**config.mk**
```make
export PLATFORM = asap7
export DESIGN_NAME = mod_counter_arbiter
export DESIGN_NICKNAME = d
export VERILOG_FILES = /design/src/rtl/mod_ctrl_pkg.sv /design/src/rtl/mod_load_counter.sv /design/src/rtl/mod_counter_arbiter.sv
export SDC_FILE = /design/constraint.sdc
export NUM_CORES = 1
export LEC_CHECK = 0
export BUFFER_PORTS_ARGS = -buffer_cell BUFx3_ASAP7_75t_R
export CORE_MARGIN = 2.5
export CORE_UTILIZATION = 33
export CORNER = TC
export DETAILED_ROUTE_END_ITERATION = 8
export GPL_TIMING_DRIVEN = 0
export RECOVER_POWER = 100
export SYNTH_ARGS = -nofsm -noshare
export SYNTH_HDL_FRONTEND = slang
export SYNTH_HIERARCHICAL = 1
export SYNTH_MINIMUM_KEEP_SIZE = 0
export SYNTH_SLANG_ARGS = --single-unit
```
**constraint.sdc**
```tcl
# times in ps, capacitances in fF
create_clock -name clk -period 480 [get_ports clk]
set_input_delay 96 -clock clk [delete_from_list [all_inputs] [get_ports clk]]
set_output_delay 96 -clock clk [all_outputs]
set_load 5 [all_outputs]
```
**src/rtl/mod_ctrl_pkg.sv**
```systemverilog
// ============================================================================
// Module  : mod_ctrl_pkg
// Purpose : Shared definitions for the counter arbiter: FSM state encodings,
//           the modulus clamp function and the round-robin pick function.
// Ports   : none (package)
// Rev     : 1.0  initial release
// ============================================================================
`default_nettype none

package mod_ctrl_pkg;

  localparam int unsigned ST_W = 2;
  typedef logic [ST_W-1:0] state_t;

  localparam state_t ST_IDLE = 2'd0;
  localparam state_t ST_RUN  = 2'd1;
  localparam state_t ST_DONE = 2'd2;

  // Widest requester vector rr_pick can scan.
  localparam int unsigned RR_MAX = 32;

  // Zero would never reach terminal count, so it is served as a 1-cycle interval.
  function automatic int unsigned clamp_load(input int unsigned value,
                                             input int unsigned maxload);
    if (value == 32'd0)
      return 32'd1;
    else if (value > maxload)
      return maxload;
    else
      return value;
  endfunction

  // First set request at or after ptr, wrapping modulo n. Returns ptr when
  // nothing is set; callers only use the result when some request is set.
  // The loop bound is constant so the scan unrolls to a fixed priority chain.
  function automatic int unsigned rr_pick(input logic [RR_MAX-1:0] req,
                                          input int unsigned       ptr,
                                          input int unsigned       n);
    int unsigned idx;
    int unsigned pick;
    logic        found;
    pick  = ptr;
    found = 1'b0;
    for (int unsigned k = 0; k < RR_MAX; k++) begin
      idx = ptr + k;
      if (idx >= n)
        idx = idx - n;
      if ((k < n) && !found && req[idx[4:0]]) begin
        pick  = idx;
        found = 1'b1;
      end
    end
    return pick;
  endfunction

endpackage

`default_nettype wire

```
**src/rtl/mod_load_counter.sv**
```systemverilog
// ============================================================================
// Module  : mod_load_counter
// Purpose : CW-bit up counter with a latched modulus L. Counts 0..L-1 while
//           en is high and wraps to 0 on terminal count.
// Ports   : clk, reset_n (async, active-low)
//           load     - latch load_val as modulus and restart from 0
//           load_val - modulus to latch (already clamped to >= 1)
//           clr      - synchronous clear of the count
//           en       - count enable
//           cnt      - current count
//           tc       - terminal count: en && cnt == L-1
// Rev     : 1.0  initial release
// ============================================================================
`default_nettype none

module mod_load_counter #(
  parameter int CW = 9
) (
  input  logic          clk,
  input  logic          reset_n,
  input  logic          load,
  input  logic [CW-1:0] load_val,
  input  logic          clr,
  input  logic          en,
  output logic [CW-1:0] cnt,
  output logic          tc
);

  logic [CW-1:0] modulus;

  assign tc = en && (cnt == (modulus - 1'b1));

  always_ff @(posedge clk or negedge reset_n) begin
    if (!reset_n) begin
      cnt     <= '0;
      modulus <= CW'(1);
    end else if (load) begin
      modulus <= load_val;
      cnt     <= '0;
    end else if (clr) begin
      cnt <= '0;
    end else if (en) begin
      cnt <= tc ? '0 : cnt + 1'b1;
    end
  end

endmodule

`default_nettype wire

```
**src/rtl/mod_counter_arbiter.sv**
```systemverilog
// ============================================================================
// Module  : mod_counter_arbiter
// Purpose : Shares one programmable modulus counter between NREQ requesters
//           using round-robin arbitration. The owner's interval runs to
//           terminal count, then the owner receives a one-cycle done pulse.
// Ports   : clk, reset_n (async, active-low)
//           req    [NREQ]    - level requests, held until done or abort
//           load_i [NREQ*CW] - per-requester modulus, slice i at [i*CW +: CW]
//           enable           - count qualifier, low pauses the interval
//           gnt    [NREQ]    - one-hot owner while running, zero when free
//           count  [CW]      - current count of the running interval
//           busy             - high in RUN and DONE
//           done   [NREQ]    - one-cycle completion pulse to the owner
// Rev     : 1.0  initial release
// ============================================================================
`default_nettype none

module mod_counter_arbiter
  import mod_ctrl_pkg::*;
#(
  parameter int NREQ    = 4,
  parameter int MAXLOAD = 500,
  parameter int CW      = $clog2(MAXLOAD + 1)
) (
  input  logic               clk,
  input  logic               reset_n,
  input  logic [NREQ-1:0]    req,
  input  logic [NREQ*CW-1:0] load_i,
  input  logic               enable,
  output logic [NREQ-1:0]    gnt,
  output logic [CW-1:0]      count,
  output logic               busy,
  output logic [NREQ-1:0]    done
);

  localparam int IW = (NREQ > 1) ? $clog2(NREQ) : 1;

  state_t        state;
  state_t        state_nxt;
  logic [IW-1:0] owner;
  logic [IW-1:0] owner_inc;
  logic [IW-1:0] rr_ptr;
  logic [IW-1:0] winner;
  logic [NREQ-1:0] owner_oh;
  logic [CW-1:0] win_load;
  logic [CW-1:0] win_load_cl;
  logic          start;
  logic          abort;
  logic          cnt_en;
  logic          tc;

  // --------------------------------------------------------------------------
  // Arbitration and owner bookkeeping
  // --------------------------------------------------------------------------
  assign winner      = IW'(rr_pick(RR_MAX'(req), 32'(rr_ptr), NREQ));
  assign win_load    = load_i[winner*CW +: CW];
  assign win_load_cl = CW'(clamp_load(32'(win_load), MAXLOAD));
  assign owner_inc   = (owner == IW'(NREQ - 1)) ? '0 : owner + 1'b1;
  assign owner_oh    = NREQ'(1) << owner;

  assign start  = (state == ST_IDLE) && (|req);
  // Abort is evaluated before terminal count: it gates the counter enable,
  // so tc can never fire in the same cycle as an abort.
  assign abort  = (state == ST_RUN) && !req[owner];
  assign cnt_en = (state == ST_RUN) && enable && !abort;

  always_ff @(posedge clk or negedge reset_n) begin
    if (!reset_n) begin
      owner  <= '0;
      rr_ptr <= '0;
    end else begin
      if (start)
        owner <= winner;
      if (abort || (state == ST_DONE))
        rr_ptr <= owner_inc;
    end
  end

  // --------------------------------------------------------------------------
  // Shared counter; the modulus is captured only at grant time
  // --------------------------------------------------------------------------
  mod_load_counter #(
    .CW (CW)
  ) u_counter (
    .clk      (clk),
    .reset_n  (reset_n),
    .load     (start),
    .load_val (win_load_cl),
    .clr      (abort),
    .en       (cnt_en),
    .cnt      (count),
    .tc       (tc)
  );

  // --------------------------------------------------------------------------
  // FSM: state register
  // --------------------------------------------------------------------------
  always_ff @(posedge clk or negedge reset_n) begin
    if (!reset_n)
      state <= ST_IDLE;
    else
      state <= state_nxt;
  end

  // --------------------------------------------------------------------------
  // FSM: next state
  // --------------------------------------------------------------------------
  always_comb begin
    state_nxt = state;
    case (state)
      ST_IDLE: if (|req) state_nxt = ST_RUN;
      ST_RUN: begin
        if (abort)
          state_nxt = ST_IDLE;
        else if (tc)
          state_nxt = ST_DONE;
      end
      ST_DONE: state_nxt = ST_IDLE;
      default: state_nxt = ST_IDLE;
    endcase
  end

  // --------------------------------------------------------------------------
  // FSM: outputs (decoded from registered state and owner, so reset clears
  // them asynchronously)
  // --------------------------------------------------------------------------
  always_comb begin
    gnt  = '0;
    done = '0;
    busy = 1'b0;
    case (state)
      ST_RUN: begin
        gnt  = owner_oh;
        busy = 1'b1;
      end
      ST_DONE: begin
        done = owner_oh;
        busy = 1'b1;
      end
      default: ;
    endcase
  end

endmodule

`default_nettype wire

```
==> metrics.md, run 1 <==
| Metric | Value |
|---|---|
| Post-DP HPWL | 645 um |
| Layout Cells excl Fill | 417 |
| Initial DRT Pass Iterations | 4 |
| DRC Markers | 0 |
| Chip height | 15.0 um |
| Layout Utilization | 0.423 |
| Share of the synthesized area in the top cell type | 0.278 |
| Drt total wl | 773 um |
| CORE AREA | 96.1 um2 |
| Detailed-route via count | 2,593 |
| Layout filler cell count | 550 |
| Slew margin rel. | 0.664 |
| R2R Setup Slk | 55 ps |
| M2 Wirelength | 298 um |
| Latest clock arrival within the worst-skew pair | 50 ps |
| Kind of critical path | reg2reg |
| M4 usage | 0.0378 |
| Max Fclk | 2350 MHz |
| Clock Sink Count | 24 |
| Largest cells by area after synthesis | DFFASRHQNx1 28%, AND3x1 6.4%, AO221x2 6.4% |
| Unrepaired setup endpoints after global routing | no |
| CTS Buf Count | 3 |
| CTS tree | done |
| Largest net degree at the start of global routing | 25 |
| Setup_tns | 0 ps |
| Number of global-route vias before repair | 2,428 |
| Initial Utilization | 0.340 |
| GR M2 Demand/Resource | 0.0848 |
| # rows | 36 |
| PostCTS Resize Cnt | 0 |
| M3 Wirelength | 317 um |
| Crit share post-route | 0.885 |
| Number of port buffers | 58 |
| Ports | 61 |
| Sequential-to-total area share from yosys stat | 0.278 |
| Area Overhead vs Synth | 24.3% |
| Detail Route M4 WL | 134 um |
| Global placer's final weighted congestion | 0.520 |
| Clock buffer depth | 2 |
| Finish-stage setup viols | 0 |
| Hold-fix buffers, CTS | 0 |
| Global-route wire length before repair | 1.22 mm |
| CTS clock-pin slew for the worst setup and hold paths | 41 ps |
| Slew Limit Fails | 0 |
| Root Buffer | BUFx2 |
| Worst R2R Start | rr_ptr[1] |
| N_diodes | 0 |
| Die width | 15.0 um |
| H-tree depth | 1 |
| Arr. time, crit path | 461 ps |
| ANT nets after route | 0 |
| Post-synth top area cell | DFFASRHQNx1 |
| HP Class | in2async |
| Grt ovf | 0 |
| Seq cells post-synth | 24 |
| Nets | 390 |
| Die area | 224 um2 |
| Crit path time final | 425 ps |
| Drt via density | 6.22 |
| DR WL/cell | 1.85 um |
| Final Hold Viols | 0 |
| Critical path peak fanout | 10 |
| Placed insts | 414 |
| Pwr/cell area | 10,800 nW/um2 |
| Peak supply drop | 2.39 mV |
| Post-CTS Setup Inserts | 0 |
| Status | completed |
| CP Capture Type | flip-flop |
| Total Power | 0.438 mW |
| Worst-Margin Slew | 107 ps |
| Synthesized area per cell | 0.125 um2 |
| Worst R2R Path Depth | 10 |
| Ys Warns | 33 |
| GRT M3 Usage | 0.0674 |
| Worst hold slack | 54.0 ps |
| Unique masters post-synth | 39 |
| Synth Instances | 262 |
| WP data required | 516 ps |
| Post-Syn Area | 32.7 um2 |
| Gr busiest metal | M2 |
| Max-cap viol count | 0 |
| Worst setup SP type | flip-flop |
| LEAKAGE | 30.1 nW |
| Initial drt markers | 128 |
| Share of layout cells above drive strength 1 | 0.461 |
| Global-route usage over all layers | 0.0408 |
| Worst flop-to-flop path endpoint | u_counter/modulus[0] |
| Setup Skew | 4.53 ps |
==> report_power, final <==
| group | internal (mW) | leakage (nW) | total (mW) | switching (mW) |
|---|---|---|---|---|
| logic | 0.159 | 26.0 | 0.311 | 0.153 |
| registers | 0.0774 | 3.85 | 0.102 | 0.0242 |
| clock network | 0.00657 | 0.205 | 0.0245 | 0.0179 |
==> cell usage after synthesis, drive strengths merged <==
library cell and number:
OR3 4, AOI21 1, AND4 5, XNOR2 15, AO222 1, OR2 1, OAI21 1, TIEHI 2
AO221 17, OAI22 1, OA211 7, OA22 1, DFFASRHQN 24, AOI211 1, NAND2 15, AO21 25
AND3 24, AND5 2, BUF 16, OR5 2, OA21 11, OA222 1, NOR2 22, AOI22 2
AO22 2, XOR2 1, AND2 23, OR4 3, INV 31, AO32 1
==> registers in the layout, summed over array words and instances, names as in the netlist <==
name	count
u_counter/cnt	9
state	2
rr_ptr	2
u_counter/modulus	9
owner	2
==> worst max-delay path, stage by stage, from the launching register on <==
cell	delay (ps)
DFFASRHQNx1	89
INVx1	37
AO22x1	35
AO222x2	51
BUFx2	35
AO221x2	41
NAND2x1	18
OA21x2	30
AND3x1	25
AO221x2	28
AO21x1	19
==> cells in the final DEF, fill, tap and decap left out, drive strengths merged <==
cell / n
AND2: 23
AND3: 24
AND4: 5
AND5: 2
AO21: 25
AO22: 2
AO221: 17
AO222: 1
AO32: 1
AOI21: 1
AOI211: 1
AOI22: 2
BUF: 77
DFFASRHQN: 24
INV: 31
NAND2: 15
NOR2: 22
OA21: 11
OA211: 7
OA22: 1
OA222: 1
OAI21: 1
OAI22: 1
OR2: 1
OR3: 4
OR4: 3
OR5: 2
TIEHI: 24
XNOR2: 15
XOR2: 1
==> how the worst max path moves through the flow <==
stage / start / endpoint / slack [ps] / cells after the start
2_1_floorplan: req[0] / u_counter/modulus[0] / 82 / 11
3_3_place_gp: req[1] / u_counter/modulus[0] / 54 / 11
3_5_place_dp: req[1] / u_counter/modulus[0] / 51 / 11
4_1_cts: rr_ptr[1] / u_counter/modulus[0] / 61 / 10
5_1_grt: rr_ptr[1] / u_counter/modulus[0] / 43 / 10
6_report: rr_ptr[1] / u_counter/modulus[0] / 55 / 10
==> cells by family (layout without fill, tap and decap cells) <==
group,after synthesis,count (layout),share of synthesized area
buffers and inverters,47,108,0.0888
xor gates and xnor gates,16,16,0.0794
and+or+nand+nor,101,101,0.289
other,2,24,0.00268
DFF,24,24,0.278
AOI/OAI and AO/OA,72,72,0.262
==> area by class of cell <==
| cell class | count | area [um2] | share of cell area |
|---|---|---|---|
| multi-input combinational | 189 | 20.5 | 0.506 |
| sequential | 24 | 9.10 | 0.224 |
| timing repair buffer | 58 | 4.80 | 0.118 |
| tap | 72 | 2.10 | 0.0517 |
| buffer | 16 | 1.46 | 0.0359 |
| inverter | 31 | 1.36 | 0.0334 |
| tie | 24 | 1.05 | 0.0259 |
| clock buffer | 3 | 0.219 | 0.00539 |
==> per-layer routing <==
layer,vias up,share of wire
M1,1060,-
M2,1373,0.39
M3,138,0.41
M4,22,0.17
M5,0,0.028
M6,0,0
M7,-,0
==> per-stage QoR <==
step / worst slack (ps) / area, um2
floorplan: 82.1 / 33.6
global placement: 53.7 / 40.8
detailed placement: 50.8 / 40.8
CTS: 60.6 / 41.0
global route: 42.6 / 40.6
finish: 55.0 / 40.6
Note: power is estimated with default switching activity, not from simulation.
==> run 2: changes to the inputs <==
- CTS_BUF_LIST: default -> BUFx16f_ASAP7_75t_R
- RECOVER_POWER: 100 -> 50
==> run 2 against run 1 <==
Against the previous run:
- non-clock buffer count is the same
- worst setup slack better by 8.3 ps
- clock-buffer cell count unchanged
- via count is 0.42% higher
- largest power group unchanged
- largest cell class unchanged
- sequential power about the same
- combinational power rose by 2%
==> metrics.md, run 2 (synthesis gave the netlist of run 1 again) <==
| Metric | Value |
|---|---|
| Status | completed |
| Initial DRT Pass Iterations | 4 (unchanged) |
| WP data required | 499 ps (-16 ps) |
| # rows | 36 (unchanged) |
| ANT nets after route | 0 (unchanged) |
| Pwr/cell area | 11,600 nW/um2 (+7.8%) |
| Worst flop-to-flop path endpoint | u_counter/modulus[0] |
| Commonest non-fill, non-tap cell in the layout | BUFx3 |
| HP Class | in2async |
| Sw Pwr | 0.200 mW (+2.6%) |
| CTS Buf Count | 3 (unchanged) |
| Final Hold Viols | 0 (unchanged) |
| Share of layout cells above drive strength 1 | 0.464 (+0.00290) |
| Critical path peak fanout | 10 (unchanged) |
| Seq pwr share | 0.212 (-0.020) |
| H-tree depth | 1 (unchanged) |
| Place WS | 50.8 ps (unchanged) |
| Clock buffer depth | 2 (unchanged) |
| Global-route usage over all layers | 0.0410 (+0.000241) |
| CORE AREA | 96.1 um2 (unchanged) |
| Setup_tns | 0 ps (unchanged) |
| Chip height | 15.0 um (unchanged) |
| DR WL/cell | 1.85 um (-0.13%) |
| Worst hold slack | 76.1 ps (+22.1 ps) |
| Finish-stage setup viols | 0 (unchanged) |
| Unrepaired setup endpoints after global routing | no |
| Slew margin rel. | 0.662 (-0.00202) |
| Top Registers | u_counter/cnt (9), u_counter/modulus (9) |
| Post-CTS Setup Inserts | 0 (unchanged) |
| Number of global-route vias before repair | 2,441 (+0.54%) |
| CP Capture Type | flip-flop |
| Setup Skew | 1.65 ps (-2.88 ps) |
| N_diodes | 0 (unchanged) |
| Register area | 9.10 um2 (unchanged) |
| Root Buffer | BUFx16f |
| Combinational Power Share | 0.654 (-0.058) |
| Drt via density | 6.24 (+0.42%) |
| Grt ovf | 0 (unchanged) |
| Worst R2R Start | rr_ptr[1] |
| Global placer's final weighted congestion | 0.520 (unchanged) |
| LEAKAGE | 32.5 nW (+8.0%) |
| Initial Utilization | 0.340 (unchanged) |
| Post-DP HPWL | 645 um (unchanged) |
| Total Power | 0.484 mW (+11%) |
| Fin worst setup slack | 63.3 ps (+8.28 ps) |
| Worst setup SP type | flip-flop |
| Crit share post-route | 0.868 (-0.0173) |
| Sw Share | 0.413 (-0.0322) |
| Worst-Margin Slew | 108 ps (+0.648 ps) |
| PostCTS Resize Cnt | 0 (unchanged) |
| Kind of critical path | reg2reg |
| Multi-input logic area | 20.6 um2 (+0.28%) |
| Hold-fix buffers, CTS | 0 (unchanged) |
| Drt total wl | 772 um (-0.13%) |
| Worst R2R Path Depth | 10 (unchanged) |
| Slew Limit Fails | 0 (unchanged) |
| Latest clock arrival within the worst-skew pair | 37 ps (-13 ps) |
| Layout filler cell count | 543 (-1.3%) |
| Area Overhead vs Synth | 27.5% |
| Die width | 15.0 um (unchanged) |
| DRC Markers | 0 (unchanged) |
| Detailed-route via count | 2,604 (+0.42%) |
| Cell-internal power | 0.284 mW (+17%) |
| Max Fclk | 2400 MHz (+2.0%) |
| CTS clock-pin slew for the worst setup and hold paths | 11 ps (-30 ps) |
| Nets | 390 (unchanged) |
| Number of port buffers | 58 (unchanged) |
| Global-route wire length before repair | 1.23 mm (+0.66%) |
| R2R Setup Slk | 63 ps (+8 ps) |
| Clock Sink Count | 24 (unchanged) |
| Largest net degree at the start of global routing | 25 (unchanged) |
| Die area | 224 um2 (unchanged) |
| Peak supply drop | 2.64 mV (+11%) |
| Crit path time final | 417 ps (-8.28 ps) |
| Clock power frac | 0.134 (+0.078) |
| Ports | 61 (unchanged) |
| Initial drt markers | 131 (+2.3%) |
| Max-cap viol count | 0 (unchanged) |
| Most frequent cells in the layout | 52 x BUFx3, 31 x INVx1, 24 x AND3x1, 24 x DFFASRHQNx1, 24 x TIEHIx1 |
| Arr. time, crit path | 436 ps (-25 ps) |
| CTS tree | done |
run 2: cell count changes in the layout (fill, tap and decap cells not counted):
| cell | delta |
|---|---|
| BUFx2 | -17 |
| BUFx3 | +13 |
| NAND2x2 | +1 |
| BUFx16f | +3 |
| BUFx6f | +1 |
| NAND2x1 | -1 |
run 2: worst max-delay path by stage:
| stage | startpoint | to | depth (start not counted) |
|---|---|---|---|
| finish | rr_ptr[1] | u_counter/modulus[0] | 10 |
| global route | rr_ptr[1] | u_counter/modulus[0] | 10 |
| CTS | rr_ptr[1] | u_counter/modulus[0] | 10 |
| detailed placement | req[1] | u_counter/modulus[0] | 11 |
| global placement | req[1] | u_counter/modulus[0] | 11 |
| floorplan | req[0] | u_counter/modulus[0] | 11 |
run 2: cell type report:
cell class,instances,area share
Buffer,16,0.0371
Clock buffer,3,0.0231
Inverter,31,0.0325
Multi-Input combinational cell,189,0.494
Sequential cell,24,0.218
Tap cell,72,0.0504
Tie cell,24,0.0252
Timing Repair Buffer,58,0.119
run 2: power groups by stage:
| stage | combinational [mW] | sequential (mW) | clock (mW) |
|---|---|---|---|
| after global placement | 0.316 | 0.103 | 0 |
| final | 0.316 | 0.103 | 0.0649 |
| after global routing | 0.334 | 0.105 | 0.0674 |
| after detailed placement | 0.318 | 0.104 | 0 |
| after CTS | 0.319 | 0.103 | 0.0652 |
| after floorplan | 0.275 | 0.100 | 0 |
run 2: worst max-delay path, stage by stage (launching register included):
cell	delay, ps
DFFASRHQNx1	80
INVx1	40
AO22x1	36
AO222x2	51
BUFx3	30
AO221x2	39
NAND2x1	18
OA21x2	30
AND3x1	25
AO221x2	28
AO21x1	19
run 2: routing by layer:
metal / vias up / wire length, um / track usage
M2: 1378 / 295 / 0.0848
M4: 21 / 138 / 0.0388
M1: 1061 / - / -
M3: 144 / 317 / 0.0685
M6: 0 / 0 / 0
M5: 0 / 20 / 0.0117
M7: - / 0 / 0
run 2: stage by stage:
step	cells	utilization	cell area (um2)
2_1_floorplan	284	-	33.6
3_3_place_gp	414	0.425	40.8
5_1_grt	417	0.434	41.7
6_report	417	0.434	41.7
3_5_place_dp	414	0.425	40.8
4_1_cts	417	0.435	41.8
==> run 3: changes to the inputs <==
- CORE_UTILIZATION: 33 -> 55
- PLACE_DENSITY: default -> 0.82
- REMOVE_ABC_BUFFERS: default -> 1
==> run 3 against run 2 <==
Against the previous run:
- combinational power down 9.2%
- final area decreased by 4.4%
- critical path depth shrank 2
- clock skew increased by 0.51 ps
- sequential power is 11% higher
- sequential share of layout area up 1.0 points
- power is 3.5% lower
- clock power grew 2%
- highest routed layer unchanged
==> metrics.md, run 3 (synthesis gave the netlist of run 1 again) <==
| Metric | Value |
|---|---|
| DR WL/cell | 1.85 um (about the same) |
| Number of global-route vias before repair | 2,415 (-1.1%) |
| Multi-input logic area | 20.6 um2 (unchanged) |
| Unrepaired setup endpoints after global routing | no |
| Share of layout cells above drive strength 1 | 0.443 (-0.0210) |
| Register area | 9.10 um2 (unchanged) |
| Clock buffer depth | 2 (unchanged) |
| Initial Utilization | 0.585 (+0.244) |
| Drt total wl | 714 um (-7.5%) |
| Worst flop-to-flop path endpoint | u_counter/cnt[8] |
| Post-CTS Setup Inserts | 0 (unchanged) |
| M3 Wirelength | 322 um (+1.6%) |
| Slew margin rel. | 0.367 (-0.295) |
| ANT nets after route | 0 (unchanged) |
| Number of port buffers | 60 (+3.4%) |
| Setup Skew | 2.16 ps (+0.512 ps) |
| Die area | 161 um2 (-28%) |
| Status | completed |
| Crit path time final | 416 ps (-0.408 ps) |
| Ports | 61 (unchanged) |
| Layout Utilization | 0.713 (+0.279) |
| Pwr/cell area | 11,700 nW/um2 (+0.92%) |
| Kind of critical path | in2reg |
| DRC Markers | 0 (unchanged) |
| Initial drt markers | 83 (-37%) |
| CORE AREA | 55.9 um2 (-42%) |
| Largest net degree at the start of global routing | 25 (unchanged) |
| Final Hold Viols | 0 (unchanged) |
| Setup_tns | 0 ps (unchanged) |
| Global-route usage over all layers | 0.0529 (+0.0119) |
| Critical path peak fanout | 24 (+14) |
| Detail Route M4 WL | 119 um (-14%) |
| Finish-stage setup viols | 0 (unchanged) |
| Peak supply drop | 2.66 mV (+0.86%) |
| HP Class | in2async |
| Nets | 376 (-3.6%) |
| Layout filler cell count | 318 (-41%) |
| Latest clock arrival within the worst-skew pair | 37 ps (about the same) |
| Placed insts | 382 (-7.7%) |
| Global placer's final weighted congestion | 0.553 (+6.4%) |
| Worst setup SP type | input port |
| Max-cap viol count | 0 (unchanged) |
| Worst R2R Start | owner[1] |
| Top Registers | u_counter/cnt (9), u_counter/modulus (9) |
| R2R Setup Slk | 67 ps (+4 ps) |
| # rows | 27 (-25%) |
| Detailed-route via count | 2,578 (-1.0%) |
| Arr. time, crit path | 435 ps (about the same) |
| Worst hold slack | 74.0 ps (-2.09 ps) |
| N_diodes | 0 (unchanged) |
| PostCTS Resize Cnt | 0 (unchanged) |
| Crit share post-route | 0.867 (about the same) |
| Crit path from | req[2] |
| Post-DP HPWL | 593 um (-8.1%) |
| Top Layer Used | M5 |
| Area Overhead vs Synth | 21.9% |
| Worst R2R Path Depth | 9 (-1) |
| Chip height | 12.7 um (-15%) |
| Die width | 12.7 um (-15%) |
| Grt ovf | 0 (unchanged) |
| Initial DRT Pass Iterations | 5 (+1) |
| WP data required | 498 ps (about the same) |
| Slew Limit Fails | 0 (unchanged) |
| H-tree depth | 1 (unchanged) |
| CP Capture Type | flip-flop |
| CTS tree | done |
| Most frequent cells in the layout | 52 x BUFx3, 31 x INVx1, 24 x AND3x1, 24 x DFFASRHQNx1, 24 x TIEHIx1 |
| Max Fclk | 2400 MHz (about the same) |
| CTS clock-pin slew for the worst setup and hold paths | 11 ps (about the same) |
| Total Power | 0.467 mW (-3.5%) |
| Root Buffer | BUFx16f |
| Global-route wire length before repair | 1.16 mm (-5.7%) |
| Worst-Margin Slew | 202 ps (+94.5 ps) |
| Hold-fix buffers, CTS | 0 (unchanged) |
| Commonest non-fill, non-tap cell in the layout | BUFx3 |
| M2 Wirelength | 246 um (-17%) |
| CTS Buf Count | 3 (unchanged) |
| Layout Cells excl Fill | 386 (-7.4%) |
| Clock Sink Count | 24 (unchanged) |
| Drt via density | 6.68 (+7.0%) |
| LEAKAGE | 30.5 nW (-6.0%) |
[run 3: power by group]
| part | switching [mW] | total, mW | internal (mW) |
|---|---|---|---|
| Sequential | 0.0353 | 0.114 | 0.0785 |
| Clock | 0.0222 | 0.0664 | 0.0442 |
| Combinational | 0.139 | 0.287 | 0.148 |
| Total | 0.197 | 0.467 | 0.270 |
[run 3: routing by layer]
layer,GRT usage,vias to the layer above
M7,0,-
M5,0.0178,0
M3,0.0983,151
M2,0.101,1367
M4,0.0440,27
M6,0,0
M1,-,1033
[run 3: layout make-up]
| cell class | count | share of cell area |
|---|---|---|
| well taps | 54 | 0.0395 |
| inverters | 31 | 0.0340 |
| tie cells | 24 | 0.0264 |
| clock buffers | 3 | 0.0242 |
| clock inverters | 1 | 0.00183 |
| flip-flops and latches | 24 | 0.228 |
| multi-input cells | 189 | 0.517 |
| repair buffers | 60 | 0.129 |
[run 3: worst max-delay path by stage]
stage                                 endpoint  slack [ps]  cells after the start
after floorplan               u_counter/cnt[3]          81                      7
after global placement        u_counter/cnt[3]          32                      8
after detailed placement      u_counter/cnt[3]          29                      8
after CTS                     u_counter/cnt[3]          68                      8
after global routing      u_counter/modulus[0]          57                      9
final                         u_counter/cnt[3]          64                      8
[run 3: metrics by stage]
step | instance area, um2 | worst slack (ps)
after CTS | 39.9 | 68.3
after global placement | 38.9 | 32.1
after floorplan | 32.1 | 81.3
after detailed placement | 38.9 | 29.0
final | 39.8 | 63.7
after global routing | 39.8 | 57.4
[run 3: critical path, stage by stage]
cell    delay, ps
BUFx3          23
OR4x2          46
AND3x1         82
INVx1          36
AND3x1         59
AND5x1         49
OA21x2         23
AO21x1         15
